**config.mk**
```make
export PLATFORM = asap7
export DESIGN_NAME = pwm_multi
export DESIGN_NICKNAME = d
export VERILOG_FILES = /design/src/rtl/pwm_multi.sv
export SDC_FILE = /design/constraint.sdc
export NUM_CORES = 1
export LEC_CHECK = 0
export BUFFER_PORTS_ARGS = -buffer_cell BUFx2_ASAP7_75t_R
export CORE_MARGIN = 2
export CORE_UTILIZATION = 60
export CORNER = TC
export DETAILED_ROUTE_END_ITERATION = 7
export PLACE_DENSITY = 0.83
export RECOVER_POWER = 100
export SETUP_SLACK_MARGIN = 2.0
export SLEW_MARGIN = 20
export SYNTH_ARGS = -nofsm -noshare
export SYNTH_HDL_FRONTEND = slang
export SYNTH_SLANG_ARGS = --single-unit
export TNS_END_PERCENT = 20
```
**constraint.sdc**
```tcl
# times in ps, capacitances in fF
create_clock -name clk -period 487 [get_ports clk]
set_input_delay 97.4 -clock clk [delete_from_list [all_inputs] [get_ports clk]]
set_output_delay 97.4 -clock clk [all_outputs]
set_load 1 [all_outputs]
```
**src/rtl/pwm_multi.sv**
```systemverilog
// Multi-channel PWM generator sharing one prescaled period counter (edge/center aligned).
// Latency: sout is registered one clk after cnt; period_start is one clk after the boundary tick.
// Backpressure: none. Duty writes are always accepted and staged in shadow registers until a period boundary.
module pwm_multi #(
  parameter int CHANNELS   = 4,
  parameter int WIDTH      = 8,
  parameter int PRESCALE_W = 8,
  localparam int CH_W      = (CHANNELS > 1) ? $clog2(CHANNELS) : 1
) (
  input  logic                  clk,
  input  logic                  rst,
  input  logic                  en,
  input  logic                  center,
  input  logic [PRESCALE_W-1:0] prescale,
  input  logic [WIDTH-1:0]      period,
  input  logic                  wr_en,
  input  logic [CH_W-1:0]       wr_ch,
  input  logic [WIDTH-1:0]      wr_duty,
  output logic [CHANNELS-1:0]   sout,
  output logic                  period_start
);

  logic [PRESCALE_W-1:0] pre_cnt_q, pre_cnt_d;
  logic [WIDTH-1:0]      cnt_q, cnt_d;
  logic                  dir_q, dir_d;      // 0 = counting up, 1 = counting down
  logic [WIDTH-1:0]      shadow_q [CHANNELS];
  logic [WIDTH-1:0]      active_q [CHANNELS];
  logic [CHANNELS-1:0]   sout_q;
  logic                  period_start_q;
  logic                  tick;
  logic                  boundary;
  logic                  wr_ok;

  // Prescaler tick; >= lets a lowered prescale wrap on the very next clk.
  assign tick = en && (pre_cnt_q >= prescale);

  // Every period ends with cnt returning to 0 (P=0 keeps it at 0, so every tick qualifies).
  assign boundary = tick && (cnt_d == '0);

  // Out-of-range channel indices are dropped rather than aliased.
  assign wr_ok = wr_en && ({1'b0, wr_ch} < (CH_W + 1)'(CHANNELS));

  // Next-state for prescaler, period counter and direction.
  always_comb begin
    pre_cnt_d = pre_cnt_q;
    cnt_d     = cnt_q;
    dir_d     = dir_q;
    if (!en) begin
      pre_cnt_d = '0;
      cnt_d     = '0;
      dir_d     = 1'b0;
    end else begin
      pre_cnt_d = tick ? '0 : pre_cnt_q + 1'b1;
      if (!center) begin
        dir_d = 1'b0;
      end
      if (tick) begin
        if (!center) begin
          cnt_d = (cnt_q >= period) ? '0 : cnt_q + 1'b1;
        end else if (period == '0) begin
          cnt_d = '0;
          dir_d = 1'b0;
        end else if (!dir_q) begin
          if (cnt_q >= period) begin
            // With P=1 the down leg is empty: go straight back to 0 counting up.
            if (period == WIDTH'(1)) begin
              cnt_d = '0;
              dir_d = 1'b0;
            end else begin
              cnt_d = period - 1'b1;
              dir_d = 1'b1;
            end
          end else begin
            cnt_d = cnt_q + 1'b1;
          end
        end else begin
          if (cnt_q <= WIDTH'(1)) begin
            cnt_d = '0;
            dir_d = 1'b0;
          end else begin
            cnt_d = cnt_q - 1'b1;
          end
        end
      end
    end
  end

  // Counter state registers.
  always_ff @(posedge clk or posedge rst) begin
    if (rst) begin
      pre_cnt_q <= '0;
      cnt_q     <= '0;
      dir_q     <= 1'b0;
    end else begin
      pre_cnt_q <= pre_cnt_d;
      cnt_q     <= cnt_d;
      dir_q     <= dir_d;
    end
  end

  // Duty double-buffer: shadow takes writes; active reloads from pre-write shadow at a boundary,
  // and follows shadow continuously while disabled.
  always_ff @(posedge clk or posedge rst) begin
    if (rst) begin
      for (int i = 0; i < CHANNELS; i++) begin
        shadow_q[i] <= '0;
        active_q[i] <= '0;
      end
    end else begin
      for (int i = 0; i < CHANNELS; i++) begin
        if (!en || boundary) begin
          active_q[i] <= shadow_q[i];
        end
      end
      if (wr_ok) begin
        shadow_q[wr_ch] <= wr_duty;
      end
    end
  end

  // Registered compare outputs and the one-clk period-start strobe.
  always_ff @(posedge clk or posedge rst) begin
    if (rst) begin
      sout_q         <= '0;
      period_start_q <= 1'b0;
    end else begin
      for (int i = 0; i < CHANNELS; i++) begin
        sout_q[i] <= en & (cnt_q < active_q[i]);
      end
      period_start_q <= boundary;
    end
  end

  assign sout         = sout_q;
  assign period_start = period_start_q;

endmodule

```
==> run summary, run 1 <==
Status - finished with violations
Failing checks - slew limit
Critical path required time - 535 ps
Power Dens Cells - 5202 mW/mm^2
Mean Syn Cell Area - 0.1461 sq um
Max FO, Critical Path - 19
Starting Density - 0.6203
CTS H-tree lvls - 3
CTS root buf - BUFx4
Die Ht - 15.67 um
CP Data Arrival Time - 519 ps
HPWL Detailed - 1.149 mm
Vias in the first global route - 4985
Synth cell count leaders - INVx1 (90), DFFASRHQNx1 (86), OA21x2 (79)
FF+latch count, synth - 86
M4 routed WL - 138 um
Final Instance Area - 92.44 sq um
# fillers - 660
Min-delay worst type - input pin to flip-flop
Clock sinks - 86
Post-synthesis cell count - 559
Crit. Startpoint - cnt_q[5]
Share of layout cells above drive strength 1 - 0.4115
CTS tree - built
Post-Synthesis Cell Area - 81.66 sq um
First-pass GRT wire length - 2.486 mm
Fmax - 2124 MHz
Synth top area share - 0.3992
Chip Width - 15.67 um
Seq/Total Area, Yosys - 0.3992
Synth Warn # - 1
Top Ports - 36
Minimum clock period - 470.8 ps
Maximum vdd drop - 2.238 mV
RSZ-0062 raised after global routing - no
CP Launch Type - flip-flop
Setup CP Type - flip-flop to flip-flop
Post-synth ARST share - 1.000
Post-cts resize count - 0
Grt ovf - 0
Setup TNS - 0 ps
Inserted Clock Buffers - 9
Max Cap Viol - 0
Clk_skew - 4.049 ps
Top_reg_cell synth - DFFASRHQNx1
Post-DRT Antenna Nets - 0
Synth cell types - 38
Final setup vio count - 0
Nature of the critical path endpoint - flip-flop
Initial detailed-routing violation count - 162
WL/cell - 1.963 um
Clock latency on the worst-skew pair - 65 ps
Worst Max-Slew Pin Slew - 350.1 ps
CTS max path bufs - 2
Area leader, netlist - DFFASRHQNx1
Die area - 245.4 sq um
IO buf count - 35
Pleak - 0.06977 uW
Critical R2R Launch - cnt_q[5]
Max_slew headroom - -0.09405
ANT cells - 0
Post-CTS repair timing setup buffer count - 0
Fin nets - 722
Overall power - 480.9 uW
Hold Startpoint - wr_duty[4]
Cts hold-fix bufs - 0
Largest net degree at the start of global routing - 44
Final hold violations - 0
DRC - 0
Synth area leaders - DFFASRHQNx1 (40%), AO211x2 (10%), OA21x2 (9.9%)
Vias per inst - 6.959
DP Area - 90.72 sq um
Final GP Congestion - 0.5457
Total track usage - 0.07656
Final Max Slew Viols - 44
Final period utilization - 0.9668
Row Count - 42
Routed wire length on M3 - 790 um
Core ar. - 131.7 sq um
Post-Route WL - 1.529 mm
Layout Area Growth over Synthesis - 13.19%
Count leader, synth - INVx1
Clock-pin slew on the worst setup and hold paths - 25 ps
WL M2 - 572 um
Drt pass-1 iters - 4
DR vias - 5421
state kept, by name (all words and copies together) (netlist names):
signal / flops
sout: 4
dir_q: 1
cnt_q: 8
shadow_q: 32
period_start: 1
pre_cnt_q: 8
active_q: 32
worst max-delay path: stages, from the launching register on:
cell,delay [ps]
DFFASRHQNx1,75
AND2x2,32
OR5x1,49
AO21x1,26
BUFx2,35
NAND2x2,29
OA211x2,32
AO21x1,23
AND4x1,48
BUFx6f,34
AO211x2,39
OA21x2,22
through the flow:
| step | hold WS [ps] | utilization | setup WS (ps) | instances |
|---|---|---|---|---|
| 3_3_place_gp | 70.77 | 0.6890 | 9.051 | 764 |
| 4_1_cts | 55.12 | 0.7040 | 26.78 | 779 |
| 2_1_floorplan | 68.96 | - | 34.63 | 644 |
| 6_report | 57.34 | 0.7021 | 16.17 | 779 |
| 3_5_place_dp | 70.86 | 0.6890 | 4.353 | 764 |
| 5_1_grt | 52.43 | 0.7021 | 8.050 | 779 |
cell usage in the layout (no fill, tap or decap), types with 3 or more instances in the layout:
cell,n
OR2x2,12
OA211x2,7
OR3x1,14
OAI21x1,5
AOI22x1,3
BUFx3,20
NAND2x1,50
AO211x2,35
MAJx2,21
OA31x2,3
AND4x1,6
BUFx4,9
AO31x2,3
DFFASRHQNx1,86
AND3x1,16
AND2x2,17
OA21x2,79
BUFx6f,5
XNOR2x2,7
AO221x1,6
AO21x1,20
NOR2x1,3
OA22x2,3
XNOR2x1,3
BUFx2,47
XOR2x2,7
OR4x1,7
AO22x1,6
BUFx10,3
INVx1,90
TIEHIx1,86
per-layer routing:
layer  vias to the layer above  share of wire  track usage
M6                           0              0            0
M1                        2071              -            -
M7                           -              0            0
M4                          28          0.090      0.01879
M3                         283           0.52       0.1576
M2                        3039           0.37       0.1754
M5                           0          0.018      0.01974
where the power goes:
part	leakage [uW]	switching [uW]	internal [uW]
combinational	0.0516	56.8	60.4
sequential	0.0156	16.0	207
clock	0.00258	67.1	73.5
cells by family after synthesis:
family	share of synthesized area
AOI/OAI and AO/OA	0.3003
buffers and inverters	0.08820
and+or+nand+nor	0.1441
other	0.0005356
DFF	0.3992
xor gates and xnor gates	0.03392
adders and majority gates	0.03374
worst paths after layout:
check	to	slack [ps]	depth (start not counted)
setup reg to reg	active_q[11]	16	11
setup / recovery	active_q[11]	16	11
hold / removal	shadow_q[4]	57	2
min in group asynchronous	shadow_q[8]	120	2
max in group asynchronous	cnt_q[4]	200	3
hold reg to reg	shadow_q[6]	71	2
cell type report:
class                      instances  area [sq um]  area share
clock buffer                      14         1.881     0.02035
clock inverter                     1       0.08748   0.0009464
inverter                          90         3.937     0.04259
multi-input combinational        346         41.82      0.4524
sequential                        86         32.60      0.3527
tap                               84         2.449     0.02650
tie                               86         3.762     0.04069
timing repair buffer              72         5.905     0.06388
Power figures use the tool's default switching activity.
==> inputs of run 2 (changes only) <==
--- a/config.mk
+++ b/config.mk
@@ -6,11 +6,13 @@
 export NUM_CORES = 1
 export LEC_CHECK = 0
 export BUFFER_PORTS_ARGS = -buffer_cell BUFx2_ASAP7_75t_R
+export CELL_PAD_IN_SITES_DETAIL_PLACEMENT = 1
+export CELL_PAD_IN_SITES_GLOBAL_PLACEMENT = 1
 export CORE_MARGIN = 2
-export CORE_UTILIZATION = 60
+export CORE_UTILIZATION = 50
 export CORNER = TC
 export DETAILED_ROUTE_END_ITERATION = 7
-export PLACE_DENSITY = 0.83
+export PLACE_DENSITY = 0.84
 export RECOVER_POWER = 100
 export SETUP_SLACK_MARGIN = 2.0
 export SLEW_MARGIN = 20
==> run 2 against run 1 <==
  * The flow now finishes without violations
  * Global-route usage decreased by 0.30 points
  * Clock skew about the same
  * Largest cell class unchanged
  * Die area increased by 15%
==> run summary, run 2 (synthesized netlist as in run 1, its figures left out) <==
Final period utilization - 0.9637 (-0.003067)
Clock-pin slew on the worst setup and hold paths - 25 ps (about the same)
ANT cells - 0 (unchanged)
Max_slew headroom - 0.1482 (+0.2422)
Fin nets - 718 (-0.55%)
Final Max Slew Viols - 0 (-100%)
Maximum vdd drop - 1.495 mV (-33%)
Layout Area Growth over Synthesis - 12.84%
Clock latency on the worst-skew pair - 65 ps (about the same)
CTS H-tree lvls - 3 (unchanged)
Reg2reg setup slack - 18 ps (about the same)
Power Dens Cells - 5092 mW/mm^2 (-2.1%)
Drt pass-1 iters - 4 (unchanged)
Final GP Congestion - 0.5712 (+4.7%)
Max Cap Viol - 0 (unchanged)
Post-route setup slack - 17.66 ps (+1.494 ps)
Clk_skew - 4.094 ps (+0.04465 ps)
Vias per inst - 7.000 (+0.59%)
Post-Route WL - 1.681 mm (+9.9%)
# fillers - 1087 (+65%)
Worst path cell trace - AND2x2 -> OR5x1 -> AO21x1 -> BUFx6f -> NAND2x1 -> OA21x2 -> AND4x1 -> AND4x1 -> BUFx6f -> AO211x2 -> OA21x2
Final hold violations - 0 (unchanged)
Worst Max-Slew Pin Slew - 272.6 ps (-77.51 ps)
Worst path max stage delay - 80 ps (+4 ps)
Post-CTS repair timing setup buffer count - 0 (unchanged)
Post-cts resize count - 0 (unchanged)
Setup TNS - 0 ps (unchanged)
Levels on crit path - 11 (unchanged)
Status - complete, no violations
Top Ports - 36 (unchanged)
CTS tree - built
CP Launch Type - flip-flop
Grt ovf - 0 (unchanged)
Vias in the first global route - 5341 (+7.1%)
WL/cell - 2.147 um (+9.4%)
Share of layout cells above drive strength 1 - 0.4067 (-0.004854)
Clock sinks - 86 (unchanged)
Post-DRT Antenna Nets - 0 (unchanged)
Final setup vio count - 0 (unchanged)
IO buf count - 35 (unchanged)
Setup CP Type - flip-flop to flip-flop
Cts hold-fix bufs - 0 (unchanged)
Total track usage - 0.07356 (-0.002997)
Initial detailed-routing violation count - 151 (-6.8%)
Top delay family on crit path - simple AND/OR/NAND/NOR gates
DR vias - 5481 (+1.1%)
Crit. Startpoint - cnt_q[5]
Max FO, Critical Path - 16 (-3)
CTS root buf - BUFx4
R2r endpoint - active_q[5]
Fmax - 2131 MHz (+0.32%)
DRC - 0 (unchanged)
WL M2 - 654 um (+14%)
HPWL Detailed - 1.253 mm (+9.1%)
Worst Reg-to-Reg Cells - 11 (unchanged)
CTS max path bufs - 2 (unchanged)
Row Count - 46 (+9.5%)
Routed wire length on M3 - 877 um (+11%)
Die Ht - 16.78 um (+7.1%)
Starting Density - 0.5181 (-0.1021)
M4 routed WL - 126 um (-8.7%)
Core ar. - 157.6 sq um (+20%)
Most frequent cells in the layout - INVx1 (90), DFFASRHQNx1 (86), TIEHIx1 (86)
RSZ-0062 raised after global routing - no
Pleak - 0.06923 uW (-0.77%)
Nature of the critical path endpoint - flip-flop
Min-delay worst type - input pin to flip-flop
Crit path buffers/inverters - 2 (unchanged)
Largest net degree at the start of global routing - 55 (+25%)
CP Data Arrival Time - 517 ps (about the same)
Die area - 281.5 sq um (+15%)
Critical R2R Launch - cnt_q[5]
Critical path required time - 535 ps (about the same)
Slowest CP cell - DFFASRHQNx1
Minimum clock period - 469.3 ps (-1.494 ps)
Inserted Clock Buffers - 9 (unchanged)
Commonest non-fill, non-tap cell in the layout - INVx1
Worst setup path end - active_q[5]
Chip Width - 16.78 um (+7.1%)
Pre-CTS setup slack - -3.188 ps (-7.541 ps)
Registers with the most flip-flops - active_q (32), shadow_q (32)
First-pass GRT wire length - 2.724 mm (+9.6%)
## run 2: cell count changes in the layout (fill, tap and decap cells not counted), sizes merged
cell and change:
BUF -5, INV +1
## run 2: cell type report
type | count | area (sq um) | share of cell area
tap | 92 | 2.683 | 0.02911
clock inverter | 2 | 0.1750 | 0.001899
clock buffer | 13 | 1.545 | 0.01677
tie | 86 | 3.762 | 0.04082
inverter | 90 | 3.937 | 0.04272
timing repair buffer | 68 | 5.686 | 0.06171
multi-input combinational | 346 | 41.76 | 0.4532
sequential | 86 | 32.60 | 0.3538
## run 2: where the power goes
| group | switching, uW | internal (uW) |
|---|---|---|
| clock network | 69.2 | 59.6 |
| logic | 57.5 | 60.0 |
| registers | 15.9 | 207 |
| total | 143 | 327 |
## run 2: per-layer routing
| metal | global-route usage | vias up | share of wire |
|---|---|---|---|
| M1 | - | 2063 | - |
| M5 | 0.01402 | 0 | 0.014 |
| M4 | 0.02122 | 22 | 0.075 |
| M6 | 0 | 0 | 0 |
| M3 | 0.1578 | 240 | 0.52 |
| M2 | 0.1618 | 3156 | 0.39 |
| M7 | 0 | - | 0 |
## run 2: metrics by stage
stage	hold slack [ps]	cell area [sq um]	total power [uW]	std cells	utilization
detailed placement	70.93	90.66	344.9	768	0.5752
floorplan	68.96	85.38	325.2	644	-
finish	56.23	92.15	469.2	783	0.5846
global route	51.00	92.15	485.1	783	0.5846
global placement	70.71	90.66	341.7	768	0.5752
CTS	54.27	92.38	471.4	783	0.5861
## run 2: how the worst min path moves through the flow
stage,start,end,slack (ps),cells past startpoint
floorplan,shadow_q[0],shadow_q[0],69,2
global placement,shadow_q[16],shadow_q[16],71,2
detailed placement,shadow_q[24],shadow_q[24],71,2
CTS,wr_duty[5],shadow_q[29],54,2
global route,wr_duty[5],shadow_q[13],51,2
finish,wr_duty[5],shadow_q[29],56,2
==> inputs of run 3 (changes only) <==
--- a/config.mk
+++ b/config.mk
@@ -12,7 +12,8 @@
 export CORE_UTILIZATION = 50
 export CORNER = TC
 export DETAILED_ROUTE_END_ITERATION = 7
-export PLACE_DENSITY = 0.84
+export GPL_TIMING_DRIVEN = 0
+export PLACE_DENSITY = 0.93
 export RECOVER_POWER = 100
 export SETUP_SLACK_MARGIN = 2.0
 export SLEW_MARGIN = 20
==> run 3 against run 2 <==
  * Count of clock-buffer cells in the layout down 2
  * Largest power group unchanged
  * Critical endpoint is now active_q[9]
  * Sequential cell count unchanged
  * Global-route usage increased by 0.28 points
  * Sequential power about the same
  * Largest cell class unchanged
==> run summary, run 3 (synthesized netlist as in run 1, its figures left out) <==
Die area - 281.5 sq um (unchanged)
Post-Route WL - 1.754 mm (+4.3%)
Die Ht - 16.78 um (unchanged)
HPWL Detailed - 1.370 mm (+9.3%)
Pleak - 0.06930 uW (+0.10%)
Share of layout cells above drive strength 1 - 0.4126 (+0.005950)
Final setup vio count - 0 (unchanged)
Vias in the first global route - 5386 (+0.84%)
Post-cts resize count - 0 (unchanged)
Worst Reg-to-Reg Cells - 12 (+1)
Max_slew headroom - 0.4825 (+0.3343)
Final period utilization - 0.9691 (+0.005379)
Clock latency on the worst-skew pair - 67 ps (about the same)
Drt pass-1 iters - 5 (+1)
Vias per inst - 7.006 (about the same)
Cts hold-fix bufs - 0 (unchanged)
Layout Area Growth over Synthesis - 13.23%
Inserted Clock Buffers - 9 (unchanged)
Clk_skew - 5.297 ps (+1.203 ps)
Starting Density - 0.5181 (unchanged)
R2r endpoint - active_q[9]
Worst Max-Slew Pin Slew - 165.6 ps (-107.0 ps)
DRC - 0 (unchanged)
Largest net degree at the start of global routing - 38 (-31%)
First-pass GRT wire length - 2.793 mm (+2.5%)
Critical path required time - 536 ps (about the same)
# fillers - 1127 (+3.7%)
WL/cell - 2.220 um (+3.4%)
Most frequent cells in the layout - INVx1 (90), DFFASRHQNx1 (86), TIEHIx1 (86)
Nature of the critical path endpoint - flip-flop
Final Max Slew Viols - 0 (unchanged)
CTS tree - built
CTS max path bufs - 2 (unchanged)
IO buf count - 35 (unchanged)
Critical R2R Launch - cnt_q[4]
Setup CP Type - flip-flop to flip-flop
Status - complete, no violations
Fin nets - 725 (+0.97%)
Fmax - 2119 MHz (-0.55%)
Final GP Congestion - 0.5565 (-2.6%)
CTS root buf - BUFx4
DR vias - 5535 (+0.99%)
Hold Slack - 56.66 ps (+0.4259 ps)
Grt ovf - 0 (unchanged)
Maximum vdd drop - 1.567 mV (+4.8%)
CP Launch Type - flip-flop
Chip Width - 16.78 um (unchanged)
Area occupied by multi-input gates - 41.76 sq um (unchanged)
Registers with the most flip-flops - active_q (32), shadow_q (32)
FF/Latch Area - 32.60 sq um (unchanged)
Initial detailed-routing violation count - 85 (-44%)
Max Cap Viol - 0 (unchanged)
Max FO, Critical Path - 10 (-6)
Minimum clock period - 472.0 ps (+2.619 ps)
Post-Layout Cell Count - 790 (+0.89%)
Clock sinks - 86 (unchanged)
Commonest non-fill, non-tap cell in the layout - INVx1
ANT cells - 0 (unchanged)
Min-delay worst type - input pin to async pin
Row Count - 46 (unchanged)
Power Dens Cells - 5079 mW/mm^2 (-0.26%)
Reg2reg setup slack - 15 ps (-3 ps)
CP Data Arrival Time - 521 ps (+4 ps)
Core ar. - 157.6 sq um (unchanged)
Clock-pin slew on the worst setup and hold paths - 27 ps (+2 ps)
Post-DRT Antenna Nets - 0 (unchanged)
RSZ-0062 raised after global routing - no
Placed cell count - 773 (+0.65%)
CTS H-tree lvls - 3 (unchanged)
Final hold violations - 0 (unchanged)
Top Ports - 36 (unchanged)
Total track usage - 0.07632 (+0.002756)
run 3: timing repair:
action | CTS | global route
setup buffers | 0 | 2
endpoints found under the setup margin | 0 | 7
endpoints found under the hold margin | 0 | 0
run 3: how the worst max path moves through the flow:
stage                    from      endpoint  slack [ps]
floorplan           period[4]  active_q[11]          35
global placement    period[4]  active_q[10]         -13
detailed placement  period[3]  active_q[18]         -15
CTS                  cnt_q[5]   active_q[9]          16
global route         cnt_q[7]  active_q[23]           2
finish               cnt_q[4]   active_q[9]          15
run 3: where the power goes:
group	total [uW]	switching [uW]	leakage, uW	internal, uW
clock	127	74.1	0.00205	53.2
combinational	119	58.8	0.0516	60.4
sequential	223	16.4	0.0156	207
run 3: cell type report:
type                            instances  area share
Tap cell                               92     0.02901
Clock buffer                           11     0.01403
Tie cell                               86     0.04068
Sequential cell                        86      0.3526
Buffer                                 36     0.03453
Inverter                               90     0.04257
Multi-Input combinational cell        346      0.4516
Timing Repair Buffer                   39     0.03106
Clock inverter                          4    0.003942
run 3: layer usage:
metal	global-route usage	wire [um]	share of wire	vias to the layer above
M1	-	-	-	2078
M2	0.1645	646	0.37	3128
M3	0.1656	912	0.52	301
M4	0.01984	155	0.088	28
M5	0.01817	40	0.023	0
M6	0	0	0	0
M7	0	0	0	-
run 3: worst max-delay path: stages, from the launching register on:
cell         delay, ps
DFFASRHQNx1         76
XNOR2x1             28
OR5x1               54
AO21x1              32
BUFx6f              25
NAND2x1             26
OA211x2             34
AO21x1              24
AND4x1              38
BUFx6f              24
BUFx3               31
AO211x2             37
OA21x2              22
run 3: per-stage QoR:
| stage | setup slack, ps | TNS [ps] | instance area [sq um] | power (uW) | utilization |
|---|---|---|---|---|---|
| 2_1_floorplan | 34.63 | 0 | 85.38 | 325.2 | - |
| 3_3_place_gp | -12.69 | -340.6 | 90.61 | 342.8 | 0.5749 |
| 3_5_place_dp | -14.77 | -350.7 | 91.29 | 348.4 | 0.5792 |
| 4_1_cts | 16.12 | 0 | 92.95 | 472.1 | 0.5897 |
| 5_1_grt | 2.364 | 0 | 92.47 | 485.0 | 0.5867 |
| 6_report | 15.04 | 0 | 92.47 | 469.6 | 0.5867 |
